This run uses the IHP SG13G2 PDK with a modified .lib file. The gates' delay, capacitance and power values were changed, so the results differ from those of the original IHP SG13G2. The other PDK files (.lef, .gds, wire RC) are unchanged.

<file path="config.mk">
export PLATFORM = ihp-sg13g2
export DESIGN_NAME = sprite_motion_ctrl
export DESIGN_NICKNAME = d
export VERILOG_FILES = /design/src/rtl/vga_pkg.sv /design/src/rtl/motion_axis.sv /design/src/rtl/sprite_motion_ctrl.sv
export SDC_FILE = /design/constraint.sdc
export NUM_CORES = 1
export LEC_CHECK = 0
export BUFFER_PORTS_ARGS = -buffer_cell sg13g2_buf_2
export CAP_MARGIN = 20
export CORE_ASPECT_RATIO = 0.9
export CORE_MARGIN = 25
export CORE_UTILIZATION = 40
export CTS_CLUSTER_SIZE = 5
export DETAILED_ROUTE_END_ITERATION = 8
export GPL_TIMING_DRIVEN = 0
export LIB_FILES = /design/modified/sg13g2_stdcell_typ_1p20V_25C.lib
export MAX_ROUTING_LAYER = Metal4
export SETUP_SLACK_MARGIN = 0.3
export SYNTH_ARGS = -nofsm -noshare
export SYNTH_HDL_FRONTEND = slang
export SYNTH_SLANG_ARGS = --single-unit
</file>
<file path="constraint.sdc">
create_clock -name clk -period 1.3 [get_ports clk]
set_input_delay 0.065 -clock clk [delete_from_list [all_inputs] [get_ports clk]]
set_output_delay 0.065 -clock clk [all_outputs]
set_load 0.1 [all_outputs]
</file>
<file path="src/rtl/vga_pkg.sv">
// vga_pkg: shared constants and types for the 640x480@60 Hz VGA path.
//   HACTIVE/VACTIVE : visible pixels per line / visible lines per frame
//   HTOTAL/VTOTAL   : full line / frame lengths of the sync generator
//   mstate_t        : motion scheduler FSM states
package vga_pkg;

  localparam int HACTIVE = 640;
  localparam int VACTIVE = 480;
  localparam int HTOTAL  = 800;
  localparam int VTOTAL  = 525;

  typedef enum logic [1:0] {
    IDLE   = 2'd0,
    CALC   = 2'd1,
    COMMIT = 2'd2
  } mstate_t;

endpackage

</file>
<file path="src/rtl/motion_axis.sv">
// motion_axis: next position / direction of one sprite axis.
//   pos, dir   : current committed position and direction (1 = increasing)
//   max        : largest legal position (screen extent minus sprite extent)
//   speed      : pixels moved per update
//   next_pos   : position after one update
//   next_dir   : direction after one update
// Build option MOTION_WRAP_EN: the sprite wraps to the opposite edge
// instead of bouncing, and the direction never changes.
module motion_axis (
  input  logic [9:0] pos,
  input  logic       dir,
  input  logic [9:0] max,
  input  logic [3:0] speed,
  output logic [9:0] next_pos,
  output logic       next_dir
);

  // One extra bit so pos+speed near the right/bottom edge cannot overflow.
  logic [10:0] pos_e, max_e, spd_e, inc;
  logic [9:0]  dec;

  assign pos_e = {1'b0, pos};
  assign max_e = {1'b0, max};
  assign spd_e = {7'd0, speed};
  assign inc   = pos_e + spd_e;
  assign dec   = pos - {6'd0, speed};

  always_comb begin
    next_pos = pos;
    next_dir = dir;
`ifdef MOTION_WRAP_EN
    if (dir) next_pos = (inc > max_e) ? 10'd0 : inc[9:0];
    else     next_pos = (pos_e < spd_e) ? max : dec;
`else
    if (dir) begin
      if (inc >= max_e) begin
        next_pos = max;
        next_dir = 1'b0;
      end else begin
        next_pos = inc[9:0];
      end
    end else begin
      if (pos_e <= spd_e) begin
        next_pos = 10'd0;
        next_dir = 1'b1;
      end else begin
        next_pos = dec;
      end
    end
`endif
  end

endmodule

</file>
<file path="src/rtl/sprite_motion_ctrl.sv">
// sprite_motion_ctrl: frame-locked motion scheduler for one sprite.
//   clk        : pixel clock
//   rst_n      : asynchronous active-low reset
//   hc, vc     : sync generator counters
//   run        : 1 = move every FRAME_DIV frames, 0 = paused
//   step_req   : single-step request (rising edge while paused)
//   step_ack   : pulse when a stepped update commits
//   sprite_x/y : committed top-left corner
//   dir_x/y    : committed direction, 1 = increasing coordinate
//   frame_tick : pulse on every commit
//   in_sprite  : registered (hc,vc) inside the committed box
// Position updates happen only during vertical blanking, so the
// pixel-colour logic never sees a position change mid-frame.
// Build option MOTION_WRAP_EN selects wrap-around instead of bounce.
module sprite_motion_ctrl #(
  parameter int SPR_W     = 130,
  parameter int SPR_H     = 42,
  parameter int SPEED     = 1,
  parameter int FRAME_DIV = 1,
  parameter int X0        = 0,
  parameter int Y0        = 0
) (
  input  logic       clk,
  input  logic       rst_n,
  input  logic [9:0] hc,
  input  logic [9:0] vc,
  input  logic       run,
  input  logic       step_req,
  output logic       step_ack,
  output logic [9:0] sprite_x,
  output logic [9:0] sprite_y,
  output logic       dir_x,
  output logic       dir_y,
  output logic       frame_tick,
  output logic       in_sprite
);
  import vga_pkg::*;

  localparam logic [9:0] XMAX    = 10'(HACTIVE - SPR_W);
  localparam logic [9:0] YMAX    = 10'(VACTIVE - SPR_H);
  localparam logic [3:0] SPD     = 4'(SPEED);
  localparam logic [7:0] FD_LAST = 8'(FRAME_DIV - 1);
  localparam logic [9:0] X_RST   = 10'(X0);
  localparam logic [9:0] Y_RST   = 10'(Y0);

  mstate_t    state;
  logic       vb_evt;
  logic [7:0] frame_cnt;
  logic       step_req_q, step_pend, from_step;
  logic [9:0] shadow_x, shadow_y;
  logic       shadow_dx, shadow_dy;
  logic [9:0] nx, ny;
  logic       ndx, ndy;
  logic       due, step_rise;

  motion_axis u_axis_x (
    .pos(sprite_x), .dir(dir_x), .max(XMAX), .speed(SPD),
    .next_pos(nx), .next_dir(ndx)
  );

  motion_axis u_axis_y (
    .pos(sprite_y), .dir(dir_y), .max(YMAX), .speed(SPD),
    .next_pos(ny), .next_dir(ndy)
  );

  // frame_cnt still holds its pre-increment value on the vb_evt cycle,
  // so "about to wrap" marks the due frame.
  assign due       = (frame_cnt == FD_LAST) && (run || step_pend);
  assign step_rise = step_req && !step_req_q;

  always_ff @(posedge clk or negedge rst_n) begin
    if (!rst_n) begin
      vb_evt     <= 1'b0;
      frame_cnt  <= 8'd0;
      step_req_q <= 1'b0;
      step_pend  <= 1'b0;
    end else begin
      vb_evt     <= (hc == 10'd0) && (vc == 10'(VACTIVE));
      step_req_q <= step_req;
      if (vb_evt) frame_cnt <= (frame_cnt == FD_LAST) ? 8'd0 : frame_cnt + 8'd1;
      // A fresh request arriving on the commit edge survives the clear.
      if (step_rise && !run)              step_pend <= 1'b1;
      else if (state == CALC && from_step) step_pend <= 1'b0;
    end
  end

  // Shadow is captured on entry to CALC from the committed position and
  // copied to the outputs on the CALC->COMMIT edge.
  always_ff @(posedge clk or negedge rst_n) begin
    if (!rst_n) begin
      state      <= IDLE;
      shadow_x   <= X_RST;
      shadow_y   <= Y_RST;
      shadow_dx  <= 1'b1;
      shadow_dy  <= 1'b1;
      from_step  <= 1'b0;
      sprite_x   <= X_RST;
      sprite_y   <= Y_RST;
      dir_x      <= 1'b1;
      dir_y      <= 1'b1;
      frame_tick <= 1'b0;
      step_ack   <= 1'b0;
    end else begin
      case (state)
        IDLE: begin
          frame_tick <= 1'b0;
          step_ack   <= 1'b0;
          if (vb_evt && due) begin
            state     <= CALC;
            shadow_x  <= nx;
            shadow_y  <= ny;
            shadow_dx <= ndx;
            shadow_dy <= ndy;
            from_step <= step_pend;
          end
        end
        CALC: begin
          state      <= COMMIT;
          sprite_x   <= shadow_x;
          sprite_y   <= shadow_y;
          dir_x      <= shadow_dx;
          dir_y      <= shadow_dy;
          frame_tick <= 1'b1;
          step_ack   <= from_step;
        end
        COMMIT: begin
          state      <= IDLE;
          frame_tick <= 1'b0;
          step_ack   <= 1'b0;
        end
        default: state <= IDLE;
      endcase
    end
  end

  logic [10:0] hc_e, vc_e, x_e, y_e;
  assign hc_e = {1'b0, hc};
  assign vc_e = {1'b0, vc};
  assign x_e  = {1'b0, sprite_x};
  assign y_e  = {1'b0, sprite_y};

  always_ff @(posedge clk or negedge rst_n) begin
    if (!rst_n) in_sprite <= 1'b0;
    else        in_sprite <= (hc_e >= x_e) && (hc_e < x_e + 11'(SPR_W)) &&
                             (vc_e >= y_e) && (vc_e < y_e + 11'(SPR_H));
  end

endmodule

</file>
<file path="ihp-sg13g2_excerpts/config.mk">
# From ihp-sg13g2/config.mk (excerpt)
# A value set with ?= is a default, which the design's own settings replace.
export DONT_USE_CELLS += \
sg13g2_lgcp_1 \
sg13g2_sighold \
sg13g2_slgcp_1 \
sg13g2_dfrbp_2
export IO_PLACER_V ?= Metal2
export IO_PLACER_H ?= Metal3
export CORE_MARGIN ?= 17.5
export PLACE_DENSITY ?= 0.65
export MIN_ROUTING_LAYER    ?= Metal2
export MAX_ROUTING_LAYER    ?= Metal5
</file>
<file path="ihp-sg13g2_excerpts/tech.lef">
# From ihp-sg13g2/lef/sg13g2_tech.lef (excerpt)
LAYER Metal2
  TYPE ROUTING ;
  DIRECTION VERTICAL ;
  PITCH 0.48 ;
  WIDTH 0.20 ;
END Metal2
LAYER Metal3
  TYPE ROUTING ;
  DIRECTION HORIZONTAL ;
  PITCH 0.42 ;
  WIDTH 0.20 ;
END Metal3
LAYER Metal4
  TYPE ROUTING ;
  DIRECTION VERTICAL ;
  PITCH 0.48 ;
  WIDTH 0.20 ;
END Metal4
LAYER Metal5
  TYPE ROUTING ;
  DIRECTION HORIZONTAL ;
  PITCH 0.42 ;
  WIDTH 0.20 ;
END Metal5
# From ihp-sg13g2/lef/sg13g2_stdcell.lef (excerpt)
SITE CoreSite
  CLASS CORE ;
  SIZE 0.48 BY 3.78 ;
END CoreSite
</file>
<file path="ihp-sg13g2_excerpts/setRC.tcl">
# From ihp-sg13g2/setRC.tcl (excerpt)
# kohm/um and pF/um, for estimates until the routed wires are extracted.
set_layer_rc -layer Metal2 -resistance 2.53519E-03 -capacitance 1.69121E-04
set_layer_rc -layer Metal3 -resistance 1.54329E-03 -capacitance 1.82832E-04
set_layer_rc -layer Metal4 -resistance 6.31424E-04 -capacitance 1.66454E-04
set_layer_rc -layer Metal5 -resistance 6.84051E-04 -capacitance 8.57431E-05
set_wire_rc -signal -resistance 2.07259E-03 -capacitance 1.73072E-04
set_wire_rc -clock -resistance 2.48603E-03 -capacitance 1.44812E-04
</file>
<file path="ihp-sg13g2_excerpts/modified/cells.lib">
/* Modified .lib (not the original IHP SG13G2 values) */
/* Excerpt of the modified library that the flow read. Cells: for some kinds of gate, the type with
   the most instances after synthesis of the first run. It also covers part of the worst setup path
   after synthesis of the first run. Delay tables are given for some arcs of that path, cut to the
   rows and columns near its slews and loads. Where several tables fit an arc's edges, the slowest
   sets its delay; tables that set no delay on this path are left out. Further tables are examples,
   with their first few index points only. Other cells, attributes and tables are omitted. */
/* /design/modified/sg13g2_stdcell_typ_1p20V_25C.lib (modified) */
library (sg13g2_stdcell_typ_1p20V_25C) {
  delay_model : table_lookup;
  capacitive_load_unit (1,pf);
  leakage_power_unit : "1pW";
  time_unit : "1ns";
  voltage_unit : "1V";
  nom_voltage : 1.2;
  power_lut_template (POWER_7x7ds1) {
    variable_1 : input_transition_time;
    variable_2 : total_output_net_capacitance;
  }
  lu_table_template (TIMING_DELAY_7x7ds1) {
    variable_1 : input_net_transition;
    variable_2 : total_output_net_capacitance;
  }
  power_lut_template (passive_POWER_7x1ds1) {
    variable_1 : input_transition_time;
  }
  cell (sg13g2_a21oi_1) {
    area : 9.072;
    cell_leakage_power : 93.8711;
    pin (Y) {
      direction : "output";
      function : "!((A1*A2)+B1)";
    }
    pin (A1) {
      direction : "input";
      capacitance : 0.00271253;
    }
    pin (A2) {
      direction : "input";
      capacitance : 0.00274454;
    }
    pin (B1) {
      direction : "input";
      capacitance : 0.00259046;
    }
  }
  cell (sg13g2_a221oi_1) {
    area : 14.5152;
    pin (Y) {
      direction : "output";
      function : "!((A1*A2)+(B1*B2)+C1)";
      timing () {
        related_pin : "A2";
        timing_sense : negative_unate;
        timing_type : combinational;
        when : "(A1 * B1 * !B2 * !C1)";
        cell_rise (TIMING_DELAY_7x7ds1) {
          index_1 ("0.0186, 0.0966");
          index_2 ("0.001, 0.0234");
          values ( \
            "0.096083, 0.257806", \
            "0.120599, 0.28334" \
          );
        }
      }
    }
    pin (A1) {
      direction : "input";
      capacitance : 0.0026699;
    }
    pin (A2) {
      direction : "input";
      capacitance : 0.00270222;
    }
    pin (B1) {
      direction : "input";
      capacitance : 0.00263208;
    }
    pin (B2) {
      direction : "input";
      capacitance : 0.00271853;
    }
    pin (C1) {
      direction : "input";
      capacitance : 0.00257031;
    }
  }
  cell (sg13g2_and2_1) {
    area : 9.072;
    cell_leakage_power : 116.969;
    pin (X) {
      direction : "output";
      function : "(A*B)";
      timing () {
        related_pin : "A";
        timing_sense : positive_unate;
        timing_type : combinational;
        cell_rise (TIMING_DELAY_7x7ds1) {
          index_1 ("0.0186, 0.0966, 0.174");
          index_2 ("0.001, 0.0234, 0.039");
          values ( \
            "0.0364636, 0.0742951, 0.0983318", \
            "0.054168, 0.0925348, 0.11653", \
            "0.065786, 0.104607, 0.128726" \
          );
        }
      }
    }
    pin (A) {
      direction : "input";
      capacitance : 0.00287309;
    }
    pin (B) {
      direction : "input";
      capacitance : 0.00286582;
    }
  }
  cell (sg13g2_buf_16) {
    area : 45.36;
    pin (X) {
      direction : "output";
      function : "A";
      timing () {
        related_pin : "A";
        timing_sense : positive_unate;
        timing_type : combinational;
        cell_rise (TIMING_DELAY_7x7ds1) {
          index_1 ("0.174, 0.3294");
          index_2 ("0.001, 0.3744");
          values ( \
            "0.112125, 0.185448", \
            "0.145855, 0.223222" \
          );
        }
      }
    }
    pin (A) {
      direction : "input";
      capacitance : 0.0204599;
    }
  }
  cell (sg13g2_buf_2) {
    area : 9.072;
    cell_leakage_power : 132.528;
    pin (X) {
      direction : "output";
      function : "A";
    }
    pin (A) {
      direction : "input";
      capacitance : 0.00314311;
    }
  }
  cell (sg13g2_dfrbpq_1) {
    area : 48.9888;
    cell_leakage_power : 536.042;
    pin (Q) {
      direction : "output";
      function : "IQ";
      timing () {
        related_pin : "CLK";
        timing_sense : non_unate;
        timing_type : rising_edge;
        cell_rise (TIMING_DELAY_7x7ds1) {
          index_1 ("0.0186, 0.0966");
          index_2 ("0.108, 0.18");
          values ( \
            "0.269208, 0.386722", \
            "0.291618, 0.409207" \
          );
        }
      }
    }
    pin (CLK) {
      direction : "input";
      capacitance : 0.00252041;
      internal_power () {
        rise_power (passive_POWER_7x1ds1) {
          index_1 ("0.0186, 0.0966, 0.174");
          values ( \
            "0.0148027, 0.0142851, 0.0143204" \
          );
        }
      }
    }
    pin (D) {
      direction : "input";
      capacitance : 0.00129185;
    }
    pin (RESET_B) {
      direction : "input";
      capacitance : 0.00462886;
    }
    ff (IQ,IQN) {
      clear : "RESET_B'";
      clocked_on : "CLK";
      next_state : "D";
    }
  }
  cell (sg13g2_inv_1) {
    area : 5.4432;
    cell_leakage_power : 37.8019;
    pin (Y) {
      direction : "output";
      function : "!(A)";
      timing () {
        related_pin : "A";
        timing_sense : negative_unate;
        timing_type : combinational;
        cell_rise (TIMING_DELAY_7x7ds1) {
          index_1 ("0.0186, 0.0966");
          index_2 ("0.001, 0.0234, 0.039");
          values ( \
            "0.0135727, 0.056032, 0.0845704", \
            "0.02629, 0.0840701, 0.113746" \
          );
        }
      }
    }
    pin (A) {
      direction : "input";
      capacitance : 0.00312552;
    }
  }
  cell (sg13g2_mux2_1) {
    area : 18.144;
    cell_leakage_power : 192.144;
    pin (X) {
      direction : "output";
      function : "(!S*A0)+(S*A1)";
      timing () {
        related_pin : "A0";
        timing_sense : positive_unate;
        timing_type : combinational;
        cell_rise (TIMING_DELAY_7x7ds1) {
          index_1 ("0.0186, 0.0966");
          index_2 ("0.001, 0.0234");
          values ( \
            "0.0614324, 0.116346", \
            "0.0890472, 0.144219" \
          );
        }
      }
    }
    pin (A0) {
      direction : "input";
      capacitance : 0.0035591;
    }
    pin (A1) {
      direction : "input";
      capacitance : 0.0036923;
    }
    pin (S) {
      direction : "input";
      capacitance : 0.0064644;
    }
  }
  cell (sg13g2_nand2_1) {
    area : 7.2576;
    cell_leakage_power : 76.3709;
    pin (Y) {
      direction : "output";
      function : "!(A*B)";
      timing () {
        related_pin : "A";
        timing_sense : negative_unate;
        timing_type : combinational;
        cell_fall (TIMING_DELAY_7x7ds1) {
          index_1 ("0.0186, 0.0966");
          index_2 ("0.001, 0.0234");
          values ( \
            "0.0205015, 0.0844166", \
            "0.0359932, 0.112607" \
          );
        }
      }
      internal_power () {
        related_pin : "B";
        rise_power (POWER_7x7ds1) {
          index_1 ("0.0186, 0.0966, 0.174");
          index_2 ("0.001, 0.0234");
          values ( \
            "0.0028005, 0.00301232", \
            "0.00258148, 0.00281688", \
            "0.00274851, 0.00272835" \
          );
        }
      }
    }
    pin (A) {
      direction : "input";
      capacitance : 0.00386715;
    }
    pin (B) {
      direction : "input";
      capacitance : 0.00399068;
    }
  }
  cell (sg13g2_nor2_1) {
    area : 7.2576;
    cell_leakage_power : 70.485;
    pin (Y) {
      direction : "output";
      function : "!(A+B)";
    }
    pin (A) {
      direction : "input";
      capacitance : 0.00319271;
    }
    pin (B) {
      direction : "input";
      capacitance : 0.00306501;
    }
  }
  cell (sg13g2_nor4_2) {
    area : 21.7728;
    pin (Y) {
      direction : "output";
      function : "!(A+B+C+D)";
      timing () {
        related_pin : "D";
        timing_sense : negative_unate;
        timing_type : combinational;
        cell_fall (TIMING_DELAY_7x7ds1) {
          index_1 ("0.0186, 0.0966, 0.174");
          index_2 ("0.001, 0.0468, 0.078");
          values ( \
            "0.0209871, 0.0677676, 0.098458", \
            "0.0420801, 0.109425, 0.14258", \
            "0.0530728, 0.140656, 0.179421" \
          );
        }
      }
    }
    pin (A) {
      direction : "input";
      capacitance : 0.00604682;
    }
    pin (B) {
      direction : "input";
      capacitance : 0.00600302;
    }
    pin (C) {
      direction : "input";
      capacitance : 0.00595566;
    }
    pin (D) {
      direction : "input";
      capacitance : 0.00581067;
    }
  }
  cell (sg13g2_o21ai_1) {
    area : 9.072;
    cell_leakage_power : 107.644;
    pin (Y) {
      direction : "output";
      function : "!((A1+A2)*B1)";
      timing () {
        related_pin : "B1";
        timing_sense : negative_unate;
        timing_type : combinational;
        when : "(!A1 * A2)";
        cell_fall (TIMING_DELAY_7x7ds1) {
          index_1 ("0.0966, 0.174, 0.3294");
          index_2 ("0.001, 0.0234");
          values ( \
            "0.0461868, 0.148415", \
            "0.0561208, 0.178792", \
            "0.0688307, 0.225635" \
          );
        }
      }
      internal_power () {
        related_pin : "B1";
        rise_power (POWER_7x7ds1) {
          index_1 ("0.0186, 0.0966");
          index_2 ("0.001, 0.0234, 0.039");
          values ( \
            "0.00248564, 0.00323941, 0.00322822", \
            "0.00226054, 0.00289299, 0.00295019" \
          );
        }
      }
    }
    pin (A1) {
      direction : "input";
      capacitance : 0.00465274;
    }
    pin (A2) {
      direction : "input";
      capacitance : 0.00461003;
    }
    pin (B1) {
      direction : "input";
      capacitance : 0.00442929;
    }
  }
  cell (sg13g2_or2_1) {
    area : 9.072;
    cell_leakage_power : 81.5754;
    pin (X) {
      direction : "output";
      function : "(A+B)";
      timing () {
        related_pin : "A";
        timing_sense : positive_unate;
        timing_type : combinational;
        cell_rise (TIMING_DELAY_7x7ds1) {
          index_1 ("0.0186, 0.0966, 0.174");
          index_2 ("0.001, 0.0234");
          values ( \
            "0.0326927, 0.0709578", \
            "0.0542476, 0.0928162", \
            "0.0681483, 0.107221" \
          );
        }
      }
    }
    pin (A) {
      direction : "input";
      capacitance : 0.00298719;
    }
    pin (B) {
      direction : "input";
      capacitance : 0.00277952;
    }
  }
  cell (sg13g2_xnor2_1) {
    area : 14.5152;
    cell_leakage_power : 107.122;
    pin (Y) {
      direction : "output";
      function : "!(A^B)";
      timing () {
        related_pin : "B";
        timing_sense : non_unate;
        timing_type : combinational;
        cell_fall (TIMING_DELAY_7x7ds1) {
          index_1 ("0.0186, 0.0966");
          index_2 ("0.001, 0.0234, 0.039");
          values ( \
            "0.0283691, 0.093192, 0.136734", \
            "0.0459208, 0.118026, 0.162147" \
          );
        }
      }
    }
    pin (A) {
      direction : "input";
      capacitance : 0.00528448;
    }
    pin (B) {
      direction : "input";
      capacitance : 0.00478301;
    }
  }
}
</file>
# results with the modified .lib
# Word level (Yosys, flattened, before mapping)
# Index checks and enable logic that the tools add are counted.
totals:
  register_bits: 61
  input_bits: 24
  out_inout_bits: 25
classes:
  add_sub_neg: 7
  magnitude_cmp: 8
  n_eq_ne: 4
  n_mux: 19
  n_reduce_logical: 19
op_table:
  columns: ["cell", "n"]
  rows:
  - ["$mux W10", 6]
  - ["$add A10 B1 Y11 const B", 2]
  - ["$ge A11 B9 Y1 const B", 2]
  - ["$lt A10 B11 Y1", 2]
  - ["$ge A10 B10 Y1", 2]
  - ["$le A10 B1 Y1 const B", 2]
  - ["$sub A10 B1 Y10 const B", 2]
  - ["$add A10 B6 Y11 const B", 1]
  - ["$add A10 B8 Y11 const B", 1]
  - ["$eq A10 B9 Y1 const B", 1]
  - ["$logic_not A10 Y1", 1]
  - ["$logic_and A1 B1 Y1", 9]
  - ["$add A8 B1 Y8 const B", 1]
  - ["$logic_not A8 Y1", 1]
  - ["$mux W1", 8]
  - ["$mux W8", 1]
  - ["$pmux W1 S2", 2]
  - ["$pmux W2 S2", 1]
  - ["$reduce_bool A2 Y1", 2]
  - ["$eq A2 B1 Y1 const B", 1]
  - ["$eq A2 B2 Y1 const B", 1]
  - ["$logic_not A1 Y1", 2]
  - ["$logic_not A2 Y1", 1]
  - ["$mux W2", 1]
  - ["4 further kinds", 4]

# Longest topological paths before layout
# Gate-level depths: netlist of the first run.
logic_depth:
  word_depth: 5
  mapped_depth: 9

# Cells and area by module
# A second synthesis of the first run with hierarchy kept.
unflattened:
  hier_cells: 738
  hier_area_um2: 10014.7
modules_own_cells:
  columns: ["module", "n_inst", "cells_each", "area_each_um2", "seq_area_each_um2"]
  rows:
  - ["sprite_motion_ctrl", 1, 344, 5994.4, 2988.3]
  - ["motion_axis", 2, 197, 2010.2, 0.0]

# Worst setup path before layout of the first run
# OpenSTA, ideal clock, no wires.
synth_path:
  path_type: "reg2reg"
  start: "register sprite_y[1]"
  end: "register in_sprite"
  setup_ps: 71
  t_arrival_ps: 1138
  t_required_ps: 1229
  path_slack_ps: 91
  stages_incl_launch_ff: 10
  synth_period_minus_slack_ps: 1209
  path_cell_list: "dfrbpq_1 buf_16 nand2_1 a221oi_1 buf_2 xnor2_1 a221oi_1 o21ai_1 a221oi_1 nor4_2"
synth_via:
  elab_chain_len: 3
  elab_cells_between_ends: 5
  cone_classes: "1 x add/sub; 2 x order compare; 2 x reduce/logical"
synth_lines:
  columns: ["element", "line_no", "rtl"]
  rows:
  - ["start: declaration", "sprite_motion_ctrl.sv:31", "output logic [9:0] sprite_y,"]
  - ["start signal: assignment", "sprite_motion_ctrl.sv:120", "sprite_y <= shadow_y;"]
  - ["$add A10 B6 Y11 / $ge A10 B10 Y1 (equally long branches)", "sprite_motion_ctrl.sv:145", "(vc_e >= y_e) && (vc_e < y_e + 11'(SPR_H));"]
  - ["$lt A10 B11 Y1 / $logic_and A1 B1 Y1 (equally long branches)", "sprite_motion_ctrl.sv:145, sprite_motion_ctrl.sv:144", null]
  - ["$logic_and A1 B1 Y1 (*)", "sprite_motion_ctrl.sv:145", null]
  - ["end signal: assignment", "sprite_motion_ctrl.sv:144", "else in_sprite <= (hc_e >= x_e) && (hc_e < x_e + 11'(SPR_W)) &&"]
  - ["end: declaration", "sprite_motion_ctrl.sv:35", "output logic in_sprite"]
# Every way passes the cells marked *; elsewhere a longest branch is shown, timed or not.
# A chain may end at the register's enable or synchronous reset.

# Worst setup path after layout of the first run
layout_path:
  start: "register sprite_y[8]"
  end: "register shadow_y[4]"
layout_via:
  elab_chain_len: 4
  elab_cells_between_ends: 6
  cone_classes: "1 x add/sub; 2 x order compare; 3 x mux"
layout_lines:
  columns: ["element", "line_no", "rtl"]
  rows:
  - ["$add A10 B1 Y11", "motion_axis.sv:25", "assign inc = pos_e + spd_e;"]
  - ["$ge A11 B9 Y1", "motion_axis.sv:36", "if (inc >= max_e) begin"]
  - ["$mux W10", "motion_axis.sv:36", null]
  - ["$mux W10 (*)", "motion_axis.sv:35", "if (dir) begin"]
  - ["end signal: assignment", "sprite_motion_ctrl.sv:111", "shadow_y <= ny;"]
  - ["end: declaration", "sprite_motion_ctrl.sv:50", "logic [9:0] shadow_x, shadow_y;"]
# Marks and branches as above.

# Use of the excerpt's cells after synthesis of the first run
synth_cells_by_type:
  columns: ["cell", "n", "total_area_um2"]
  rows:
  - ["dfrbpq_1", 61, 2988.3]
  - ["o21ai_1", 56, 508.0]
  - ["nand2_1", 51, 370.1]
  - ["nor2_1", 36, 261.3]
  - ["a21oi_1", 31, 281.2]
  - ["inv_1", 29, 157.9]
  - ["a221oi_1", 22, 319.3]
  - ["mux2_1", 19, 344.7]
  - ["xnor2_1", 17, 246.8]
  - ["buf_2", 15, 136.1]
  - ["and2_1", 10, 90.7]
  - ["or2_1", 8, 72.6]
  - ["nor4_2", 7, 152.4]
  - ["buf_16", 2, 90.7]
  - ["other types (24)", 153, 1627.1]
  - ["all cells", 517, 7647.2]

# Slew, load and delay along the worst setup path after synthesis of the first run
# OpenSTA, ideal clock, no wires.
synth_launch:
  path_type: "reg2reg"
  launch_clk_at_ns: 0.0000
synth_arcs:
  columns: ["cell", "arc", "edges", "in_slew_ns", "fanout", "load_pF", "arc_delay_ns", "t_out_ns"]
  rows:
  - ["dfrbpq_1", "CLK -> Q", "rise -> rise", 0.0000, 2, 0.1208, 0.2848, 0.2848]
  - ["buf_16", "A -> X", "rise -> rise", 0.2913, 6, 0.0446, 0.1465, 0.4313]
  - ["nand2_1", "A -> Y", "rise -> fall", 0.0357, 4, 0.0150, 0.0655, 0.4968]
  - ["a221oi_1", "B1 -> Y", "fall -> rise", 0.0856, 1, 0.0032, 0.1120, 0.6088]
  - ["buf_2", "A -> X", "rise -> rise", 0.0899, 6, 0.0256, 0.1220, 0.7308]
  - ["xnor2_1", "B -> Y", "rise -> fall", 0.0613, 1, 0.0027, 0.0431, 0.7739]
  - ["a221oi_1", "A2 -> Y", "fall -> rise", 0.0275, 1, 0.0046, 0.1246, 0.8984]
  - ["o21ai_1", "B1 -> Y", "rise -> fall", 0.1035, 1, 0.0027, 0.0548, 0.9532]
  - ["a221oi_1", "A2 -> Y", "fall -> rise", 0.0406, 1, 0.0060, 0.1392, 1.0924]
  - ["nor4_2", "D -> Y", "rise -> fall", 0.1176, 1, 0.0013, 0.0455, 1.1380]
synth_capture:
  t_arrival_ns: 1.1380
  t_required_ns: 1.2288
  path_slack_ns: 0.0909

# results with the modified .lib
==> results.json, run 1 <==
{
  "status": "finished with violations",
  "violations": "fanout limit",
  "detail-route-antenna-nets": 0,
  "critPathKind": "reg -> reg",
  "ys_seq_area_share_pct": 39.08,
  "port-buffer-count": 44,
  "fp.dieH_um": 181.2,
  "p_sw_share_pct": 12.88,
  "peakVddDrop_mv": 23.74,
  "htree_levels": 4,
  "grt_pass1_wl_um": 29330,
  "synth_flop_cell": "dfrbpq_1",
  "wirelength_um": 20100,
  "max_slew_margin_pct": 89.37,
  "placed_cells": 600,
  "cts_buffer_depth": 2,
  "synth_nets": 541,
  "fin_util_pct": 56.45,
  "synth_seq_cells": 61,
  "root_buffer": "buf_8",
  "dp_slack_ns": 0.03505,
  "worst_pin_slew_ns": 0.2665,
  "tritoncts": "built",
  "dpl.hpwl_um": 13710,
  "syn_to_final_growth_pct": 37.51,
  "gp_congestion": 0.5933,
  "drv_fanout": 1,
  "n_tap_cell": 0,
  "end_kind": "flip-flop",
  "power_frac_seq_pct": 49.0,
  "first_global_vias": 4406,
  "drive_gt1_share_pct": 25.50,
  "finalCriticalPeriod_ns": 1.106,
  "powerDensity_nw_per_um2": 655.3,
  "clock.fmax_mhz": 904.5,
  "p_clk_share_pct": 48.2,
  "p_comb_share_pct": 2.8,
  "power.leakage_nw": 578.9,
  "finClkSkew_ns": 0.01631,
  "wl_per_cell_um": 28.80,
  "worstPathRequired_ns": 1.53,
  "hp-class": "in -> reg",
  "tns_ns": 0,
  "via_count": 4612,
  "avgSynthCellArea_um2": 14.79,
  "fin_crit_sh_pct": 85.05,
  "antenna_found_initial": 0,
  "cts_buffers": 17,
  "cp_max_fo": 8,
  "core_area_um2": 18630,
  "slew_violations": 0,
  "die_x_um": 195.8,
  "p_switching_w": 0.0008877,
  "row_count": 34,
  "synth_cells": 517,
  "yosysWarnings": 1,
  "cts_sinks": 61,
  "synth_area_um2": 7648,
  "finalHoldViolCount": 0,
  "drtPass1Iterations": 4,
  "drc_errors": 0,
  "r2r_setup_slack_ns": 0.19,
  "rsz0062_at_grt": "yes",
  "ys_types": 38,
  "grt_usage_pct": 9.780,
  "setup_violations": 0,
  "finalWorstSetupSlack_ns": 0.1944,
  "internal-power_w": 0.006003,
  "clock_latency_ns": 0.31,
  "startpoint_type": "flip-flop",
  "vias_per_cell": 6.607,
  "grt_max_degree": 17,
  "grt_overflow": 0,
  "die-area_um2": 35470,
  "start_util_pct": 41.05,
  "power_w": 0.006891,
  "final_cells": 698,
  "io_pins": 49,
  "n_antenna_cell": 0,
  "clkSlewWorstSetupHoldPaths_ns": 0.03,
  "initialDrtViolationCount": 396,
  "arrival_ns": 1.33,
  "drv_cap": 0,
  "final_nets": 709
}
[what timing repair did]
| item | CTS | global route |
|---|---|---|
| pin swaps | 21 | 28 |
| endpoints found under the setup margin | 34 | 30 |
| setup buffers | 25 | 28 |
| cloned | 0 | 0 |
| hold buffers | 13 | 0 |
| endpoints found under the hold margin | 3 | 0 |
| resized for setup | 60 | 44 |
[cells by family (layout without fill, tap and decap cells)]
group                  count (synthesis)  after routing  share of synthesized area [%]
XOR/XNOR                              22             22                          4.176
flip-flops                            61             61                          39.08
AO/OA/AOI/OAI                        135            135                          18.55
AND/OR/NAND/NOR                      210            210                          25.13
multiplexers                          19             19                          4.508
buffers and inverters                 70            251                          8.565
[through the flow]
| stage | hold WS [ns] | instance area (um2) |
|---|---|---|
| detailed placement | 0.1447 | 8383 |
| finish | 0.03881 | 10520 |
| floorplan | 0.08402 | 7700 |
| CTS | 0.005706 | 9977 |
| global route | 0.05060 | 10520 |
| global placement | 0.1439 | 8099 |
[state kept, by name (all words and copies together), names as in the netlist]
signal / count
shadow_dx: 1
shadow_dy: 1
state: 2
from_step: 1
sprite_y: 10
frame_tick: 1
vb_evt: 1
sprite_x: 10
step_ack: 1
step_pend: 1
shadow_x: 10
step_req_q: 1
dir_x: 1
dir_y: 1
frame_cnt: 8
in_sprite: 1
shadow_y: 10
[synthesized netlist by cell type, types with 9 or more instances]
| master | instances | area (um2) |
|---|---|---|
| a21o_1 | 13 | 165.1 |
| a21oi_1 | 31 | 281.2 |
| a221oi_1 | 22 | 319.3 |
| a22oi_1 | 12 | 130.2 |
| and2_1 | 10 | 90.72 |
| buf_1 | 13 | 94.35 |
| buf_2 | 15 | 136.1 |
| dfrbpq_1 | 61 | 2988 |
| inv_1 | 29 | 157.9 |
| mux2_1 | 19 | 344.7 |
| nand2_1 | 51 | 370.1 |
| nand2b_1 | 24 | 217.7 |
| nand3_1 | 18 | 163.3 |
| nor2_1 | 36 | 261.3 |
| nor2b_1 | 14 | 127.0 |
| nor3_1 | 11 | 99.79 |
| nor4_1 | 9 | 97.98 |
| o21ai_1 | 56 | 508.0 |
| xnor2_1 | 17 | 246.8 |
[area by class of cell]
| cell class | count | area [um2] |
|---|---|---|
| fillers | 996 | 8114 |
| multi-input cells | 386 | 4119 |
| flip-flops and latches | 61 | 3019 |
| repair buffers | 149 | 1736 |
| clock buffers | 32 | 858.2 |
| plain buffers | 39 | 591.5 |
| inverters | 31 | 192.3 |
[power groups by stage]
stage	Combinational [W]	Clock, W	Sequential, W
after floorplan	0.0000784	0	0.00341
after global placement	0.000149	0	0.00341
after detailed placement	0.000165	0	0.00341
after CTS	0.000192	0.00335	0.00338
after global routing	0.000209	0.00345	0.00338
final	0.000193	0.00332	0.00338
[per-layer routing]
metal / track usage, % / wire (um) / vias to the layer above
Metal5: - / 0 / -
Metal4: 0.2093 / 1319 / 0
Metal3: 11.53 / 8814 / 251
Metal2: 17.11 / 9970 / 2151
Metal1: - / - / 2210
[path summary, 6_finish.rpt]
| kind | from | depth (start not counted) | to |
|---|---|---|---|
| worst max-delay path | sprite_y[8]$_DFFE_PN0P_ | 8 | shadow_y[4]$_DFFE_PN0P_ |
| min in group asynchronous | rst_n | 3 | sprite_x[4]$_DFFE_PN0P_ |
| worst min-delay path | vc[9] | 4 | in_sprite$_DFF_PN0_ |
| worst max register to register | sprite_y[8]$_DFFE_PN0P_ | 8 | shadow_y[4]$_DFFE_PN0P_ |
| worst min register to register | state[0]$_DFFE_PN0P_ | 1 | frame_tick$_DFFE_PN0P_ |
| max in group asynchronous | rst_n | 5 | shadow_x[1]$_DFFE_PN0P_ |
[layout by cell type, fill, tap and decap left out, drive strengths merged, types with 3 or more instances in the layout]
cell / netlist / final
xnor2: 17 / 17
dlygate4sd3: 0 / 13
dfrbpq: 61 / 61
nor2b: 15 / 15
a22oi: 12 / 12
buf: 39 / 207
inv: 31 / 31
nor4: 16 / 16
or2: 8 / 8
a21o: 13 / 13
xor2: 5 / 5
a21oi: 32 / 32
nand3: 18 / 18
nand2b: 24 / 24
nand4: 8 / 8
nor2: 37 / 37
a221oi: 22 / 22
nor3: 12 / 12
o21ai: 56 / 56
and2: 10 / 10
nand3b: 3 / 3
mux2: 19 / 19
nand2: 53 / 53
[worst max-delay path: stages, from the launching register on]
cell	delay (ns)
dfrbpq_2	0.12
buf_2	0.08
buf_2	0.13
nor4_2	0.16
nand3_1	0.12
o21ai_1	0.14
buf_2	0.13
a221oi_1	0.04
a21o_1	0.11
No activity file was read; power rests on OpenSTA's default activity.
==> run 2, diff against run 1 <==
Settings changed: REMOVE_ABC_BUFFERS set to 1.
# results with the modified .lib
==> results.json, run 2 (synthesis gave the netlist of run 1 again) <==
{
  "max_slew_margin_pct": 90.85,
  "via_count": 4408,
  "mostFrequentLayoutCell": "buf_2",
  "first_global_vias": 4336,
  "end_kind": "flip-flop",
  "final_nets": 684,
  "r2r_setup_slack_ns": 0.20,
  "drv_cap": 0,
  "wl_per_cell_um": 28.87,
  "detail-route-antenna-nets": 0,
  "power.leakage_nw": 606.3,
  "die_x_um": 195.8,
  "fp.dieH_um": 181.2,
  "hp-class": "in -> reg",
  "clock.fmax_mhz": 909.2,
  "cts_sinks": 61,
  "grt_pass1_wl_um": 28720,
  "cp_max_fo": 5,
  "startpoint": "frame_cnt[7]$_DFFE_PN0P_",
  "internal-power_w": 0.005861,
  "row_count": 34,
  "worst_pin_slew_ns": 0.2295,
  "rr_startpoint": "frame_cnt[7]$_DFFE_PN0P_",
  "root_buffer": "buf_8",
  "grt_overflow": 0,
  "p_comb_share_pct": 2.8,
  "min_from": "vc[9]",
  "powerDensity_nw_per_um2": 676.1,
  "fin_crit_sh_pct": 84.61,
  "whs_ns": 0.02914,
  "hold_depth": 5,
  "grt_max_degree": 17,
  "clock_latency_ns": 0.30,
  "drv_fanout": 1,
  "port-buffer-count": 48,
  "initialDrtViolationCount": 324,
  "fin_area_um2": 9936,
  "cts_buffer_depth": 2,
  "r2r_end": "shadow_y[8]$_DFFE_PN0P_",
  "tritoncts": "built",
  "drtPass1Iterations": 6,
  "setup_violations": 0,
  "vias_per_cell": 6.669,
  "core_area_um2": 18630,
  "violations": "fanout limit",
  "htree_levels": 4,
  "antenna_found_initial": 0,
  "finClkSkew_ns": 0.006356,
  "dpl.hpwl_um": 13410,
  "critPathKind": "reg -> reg",
  "r2r_cells": 11,
  "peakVddDrop_mv": 27.19,
  "fin_util_pct": 53.33,
  "drc_errors": 0,
  "rsz0062_at_grt": "yes",
  "n_antenna_cell": 0,
  "finalCriticalPeriod_ns": 1.100,
  "p_clk_share_pct": 47.0,
  "n_tap_cell": 0,
  "arrival_ns": 1.33,
  "finalHoldViolCount": 0,
  "hold_end": "in_sprite$_DFF_PN0_",
  "die-area_um2": 35470,
  "worstPathRequired_ns": 1.53,
  "p_sw_share_pct": 12.73,
  "wirelength_um": 19090,
  "gp_congestion": 0.6056,
  "power_frac_seq_pct": 50.3,
  "dpl_cell_area_um2": 8040,
  "start_util_pct": 41.05,
  "p_switching_w": 0.0008554,
  "startpoint_type": "flip-flop",
  "grt_usage_pct": 9.619,
  "io_pins": 49,
  "cts_buffers": 17,
  "syn_to_final_growth_pct": 29.92,
  "clkSlewWorstSetupHoldPaths_ns": 0.03,
  "status": "finished with violations",
  "slew_violations": 0,
  "drive_gt1_share_pct": 23.00,
  "final_cell_mix": "70 x buf_2, 60 x buf_1, 56 x o21ai_1, 54 x dfrbpq_1, 48 x nand2_1"
}
==> run 2: metal layers <==
| metal | global-route usage [%] | routed length, um | vias to the layer above |
|---|---|---|---|
| Metal1 | - | - | 2151 |
| Metal2 | 17.72 | 10080 | 2067 |
| Metal3 | 10.77 | 8024 | 190 |
| Metal4 | 0.04925 | 980 | 0 |
| Metal5 | - | 0 | - |
==> run 2: critical path, cell delays in order (launching register included) <==
cell and delay, ns:
dfrbpq_2 0.11, or4_1 0.13, nor4_2 0.14, nand2_2 0.07, buf_8 0.09, buf_16 0.07
inv_8 0.02, buf_16 0.06, o21ai_1 0.07, buf_4 0.11, a221oi_1 0.08, a21o_1 0.08
==> run 2: cell type report <==
class | count | area (um2)
fillers | 1029 | 8695
multi-input cells | 386 | 4095
flip-flops and latches | 61 | 3001
repair buffers | 163 | 1883
clock buffers | 20 | 771.1
inverters | 31 | 185.1
==> run 2: worst max path at each step <==
stage	to	slack (ns)
after floorplan	sprite_x[3]$_DFFE_PN0P_	-0.16
after global placement	sprite_y[9]$_DFFE_PN0P_	-0.62
after global routing	in_sprite$_DFF_PN0_	0.13
final	shadow_y[8]$_DFFE_PN0P_	0.20
after CTS	shadow_y[8]$_DFFE_PN0P_	0.17
after detailed placement	shadow_x[2]$_DFFE_PN0P_	-0.39
==> run 2: power by group through the flow <==
stage / clock network, W / logic (W) / registers (W)
after CTS: 0.00317 / 0.000185 / 0.00338
after global routing: 0.00325 / 0.000202 / 0.00338
after global placement: 0 / 0.000153 / 0.00340
after detailed placement: 0 / 0.000166 / 0.00340
after floorplan: 0 / 0.0000695 / 0.00341
final: 0.00315 / 0.000187 / 0.00338
==> run 2: stage by stage <==
stage                     std cells  setup TNS [ns]  total power [W]  setup WS (ns)
after floorplan                 478          -2.757         0.003475        -0.1648
after global placement          526          -13.53         0.003558        -0.6223
after detailed placement        586          -4.031         0.003569        -0.3875
after CTS                       644               0         0.006733         0.1686
after global routing            661               0         0.006824         0.1285
final                           661               0         0.006717         0.2001
==> run 2: timing repair <==
item | in CTS | in global routing
resized for setup | 72 | 40
cloned | 0 | 0
pin swaps | 21 | 17
setup buffers | 28 | 17
hold buffers | 10 | 0
endpoints found under the hold margin | 3 | 0
setup endpoints to repair | 38 | 35
==> run 3, diff against run 2 <==
Settings changed: ABC_AREA set to 1.
Clock period 1.3 ns to 0.9 ns, I/O delays scaled along.
# results with the modified .lib
==> results.json, run 3 <==
{
  "finalHoldViolCount": 1,
  "mostFrequentLayoutCell": "nand2_1",
  "p_sw_share_pct": 12.92,
  "r2r_cells": 10,
  "tritoncts": "built",
  "io_pins": 49,
  "r2r_end": "shadow_y[8]$_DFFE_PN0P_",
  "finClkSkew_ns": 0.006213,
  "end_kind": "flip-flop",
  "synth_area_um2": 7258,
  "die-area_um2": 34130,
  "slew_violations": 0,
  "via_count": 4776,
  "synth_cells": 559,
  "fin_area_um2": 11330,
  "grt_overflow": 0,
  "ys_types": 31,
  "drive_gt1_share_pct": 29.89,
  "drtPass1Iterations": 4,
  "clkSlewWorstSetupHoldPaths_ns": 0.03,
  "yosysMostFrequentCell": "nand2_1",
  "drc_errors": 0,
  "dpl_cell_area_um2": 7704,
  "seq_area_um2": 3041,
  "startpoint_type": "flip-flop",
  "wirelength_um": 21700,
  "synth_seq_cells": 61,
  "fin_crit_sh_pct": 123.7,
  "syn_to_final_growth_pct": 56.15,
  "worst_pin_slew_ns": 0.4812,
  "whs_ns": -0.05062,
  "root_buffer": "buf_8",
  "multi_input_area_um2": 3915,
  "startpoint": "frame_cnt[4]$_DFFE_PN0P_",
  "p_comb_share_pct": 2.6,
  "finalWorstSetupSlack_ns": -0.2133,
  "internal-power_w": 0.008486,
  "vias_per_cell": 6.579,
  "setup_violations": 24,
  "p_clk_share_pct": 47.0,
  "wl_per_cell_um": 29.89,
  "arrival_ns": 1.34,
  "port-buffer-count": 48,
  "dp_slack_ns": -0.4163,
  "p_switching_w": 0.001259,
  "rr_startpoint": "frame_cnt[4]$_DFFE_PN0P_",
  "critPathKind": "reg -> reg",
  "first_global_vias": 4432,
  "final_nets": 749,
  "detail-route-antenna-nets": 0,
  "start_util_pct": 41.23,
  "r2r_setup_slack_ns": -0.21,
  "clock_latency_ns": 0.30,
  "max_slew_margin_pct": 80.81,
  "power_w": 0.009745,
  "powerDensity_nw_per_um2": 859.9,
  "synth_area_leaders": "dfrbpq_1 41%, nand2_1 15%, nor2_1 5.8%",
  "yosysWarnings": 1,
  "core_area_um2": 17600,
  "violations": "hold timing, fanout limit, setup timing",
  "antenna_found_initial": 0,
  "die_x_um": 192.0,
  "hp-class": "in -> reg",
  "row_count": 33,
  "yosysTopAreaCellShare_pct": 41.18,
  "status": "finished with violations",
  "worstPathRequired_ns": 1.13,
  "drv_fanout": 1,
  "final_cell_mix": "129 x nand2_1, 56 x buf_1, 53 x inv_1, 52 x buf_16, 45 x nor2_1",
  "crit_path_end": "shadow_y[8]$_DFFE_PN0P_",
  "cts_buffer_depth": 2,
  "finalCriticalPeriod_ns": 1.113,
  "power.leakage_nw": 509.2,
  "clock.fmax_mhz": 898.2,
  "fp.dieH_um": 177.8,
  "synth_flop_cell": "dfrbpq_1",
  "cts_sinks": 61,
  "drv_cap": 0,
  "gp_congestion": 0.5958,
  "n_tap_cell": 0,
  "avgSynthCellArea_um2": 12.98,
  "ys_seq_area_share_pct": 41.18,
  "grt_pass1_wl_um": 29970,
  "cp_max_fo": 5,
  "yosys-top-cells-count": "150 x nand2_1, 61 x dfrbpq_1, 58 x inv_1, 58 x nor2_1, 34 x nand3_1",
  "fillCellCount": 761,
  "dpl.hpwl_um": 12410,
  "initialDrtViolationCount": 471,
  "n_antenna_cell": 0,
  "yosysTopAreaCell": "dfrbpq_1",
  "power_frac_seq_pct": 50.4,
  "peakVddDrop_mv": 24.74,
  "rsz0062_at_grt": "yes",
  "htree_levels": 4,
  "cts_buffers": 17,
  "grt_usage_pct": 10.53,
  "grt_max_degree": 17
}
run 3: cell type report:
class                   instances  area share [%]
clock buffers                  20           6.804
flip-flops and latches         61           26.83
inverters                      61           3.186
repair buffers                167           28.63
multi-input cells             417           34.55
run 3: cell families after synthesis:
family,count (synthesis),synth area share (%)
xor+xnor,28,5.600
flops,61,41.18
compound gates,76,10.04
mux,1,0.2500
simple gates,312,35.23
buf+inv,81,7.701
run 3: worst min-delay path by stage:
stage | slack (ns) | end | cells after the start | from
finish | -0.05 | vb_evt$_DFF_PN0_ | 4 | hc[5]
global placement | 0.13 | step_req_q$_DFF_PN0_ | 1 | step_req
global route | -0.03 | vb_evt$_DFF_PN0_ | 4 | hc[6]
floorplan | 0.06 | step_req_q$_DFF_PN0_ | 0 | step_req
CTS | -0.07 | vb_evt$_DFF_PN0_ | 4 | hc[5]
detailed placement | 0.13 | step_req_q$_DFF_PN0_ | 1 | step_req
run 3: power groups by stage:
stage	registers (W)	logic [W]	clock network, W
final	0.00491	0.000254	0.00458
after global routing	0.00491	0.000275	0.00475
after CTS	0.00490	0.000230	0.00459
after detailed placement	0.00494	0.000193	0
after global placement	0.00494	0.000174	0
after floorplan	0.00494	0.0000754	0
run 3: stage by stage:
stage	util, %	cells	TNS, ns
after detailed placement	43.76	619	-9.581
after global placement	42.44	587	-30.79
final	64.38	726	-3.679
after CTS	60.50	702	-1.770
after global routing	64.38	726	-5.168
after floorplan	-	539	-16.19
run 3: repair_timing:
action | 4_1_cts | 5_1_grt
hold endpoints to repair | 4 | 1
setup buffers | 53 | 20
pin swaps | 20 | 23
resized for setup | 215 | 60
setup endpoints to repair | 79 | 77
hold buffers | 10 | 4
cloned | 0 | 0
run 3: layer usage:
layer | track usage (%) | vias to the layer above | routed length, um
Metal5 | - | - | 0
Metal4 | 0.2114 | 0 | 2548
Metal3 | 11.35 | 397 | 8585
Metal2 | 19.79 | 2188 | 10570
Metal1 | - | 2191 | -
run 3: worst max-delay path: stages, from the launching register on:
cell and delay (ns):
dfrbpq_1 0.12, nor4_2 0.13, nand3_1 0.13, nor3_2 0.12, nand2_2 0.06, buf_8 0.09, buf_16 0.07, nor2_2 0.09
buf_2 0.12, nand3_1 0.07, nand2_1 0.03
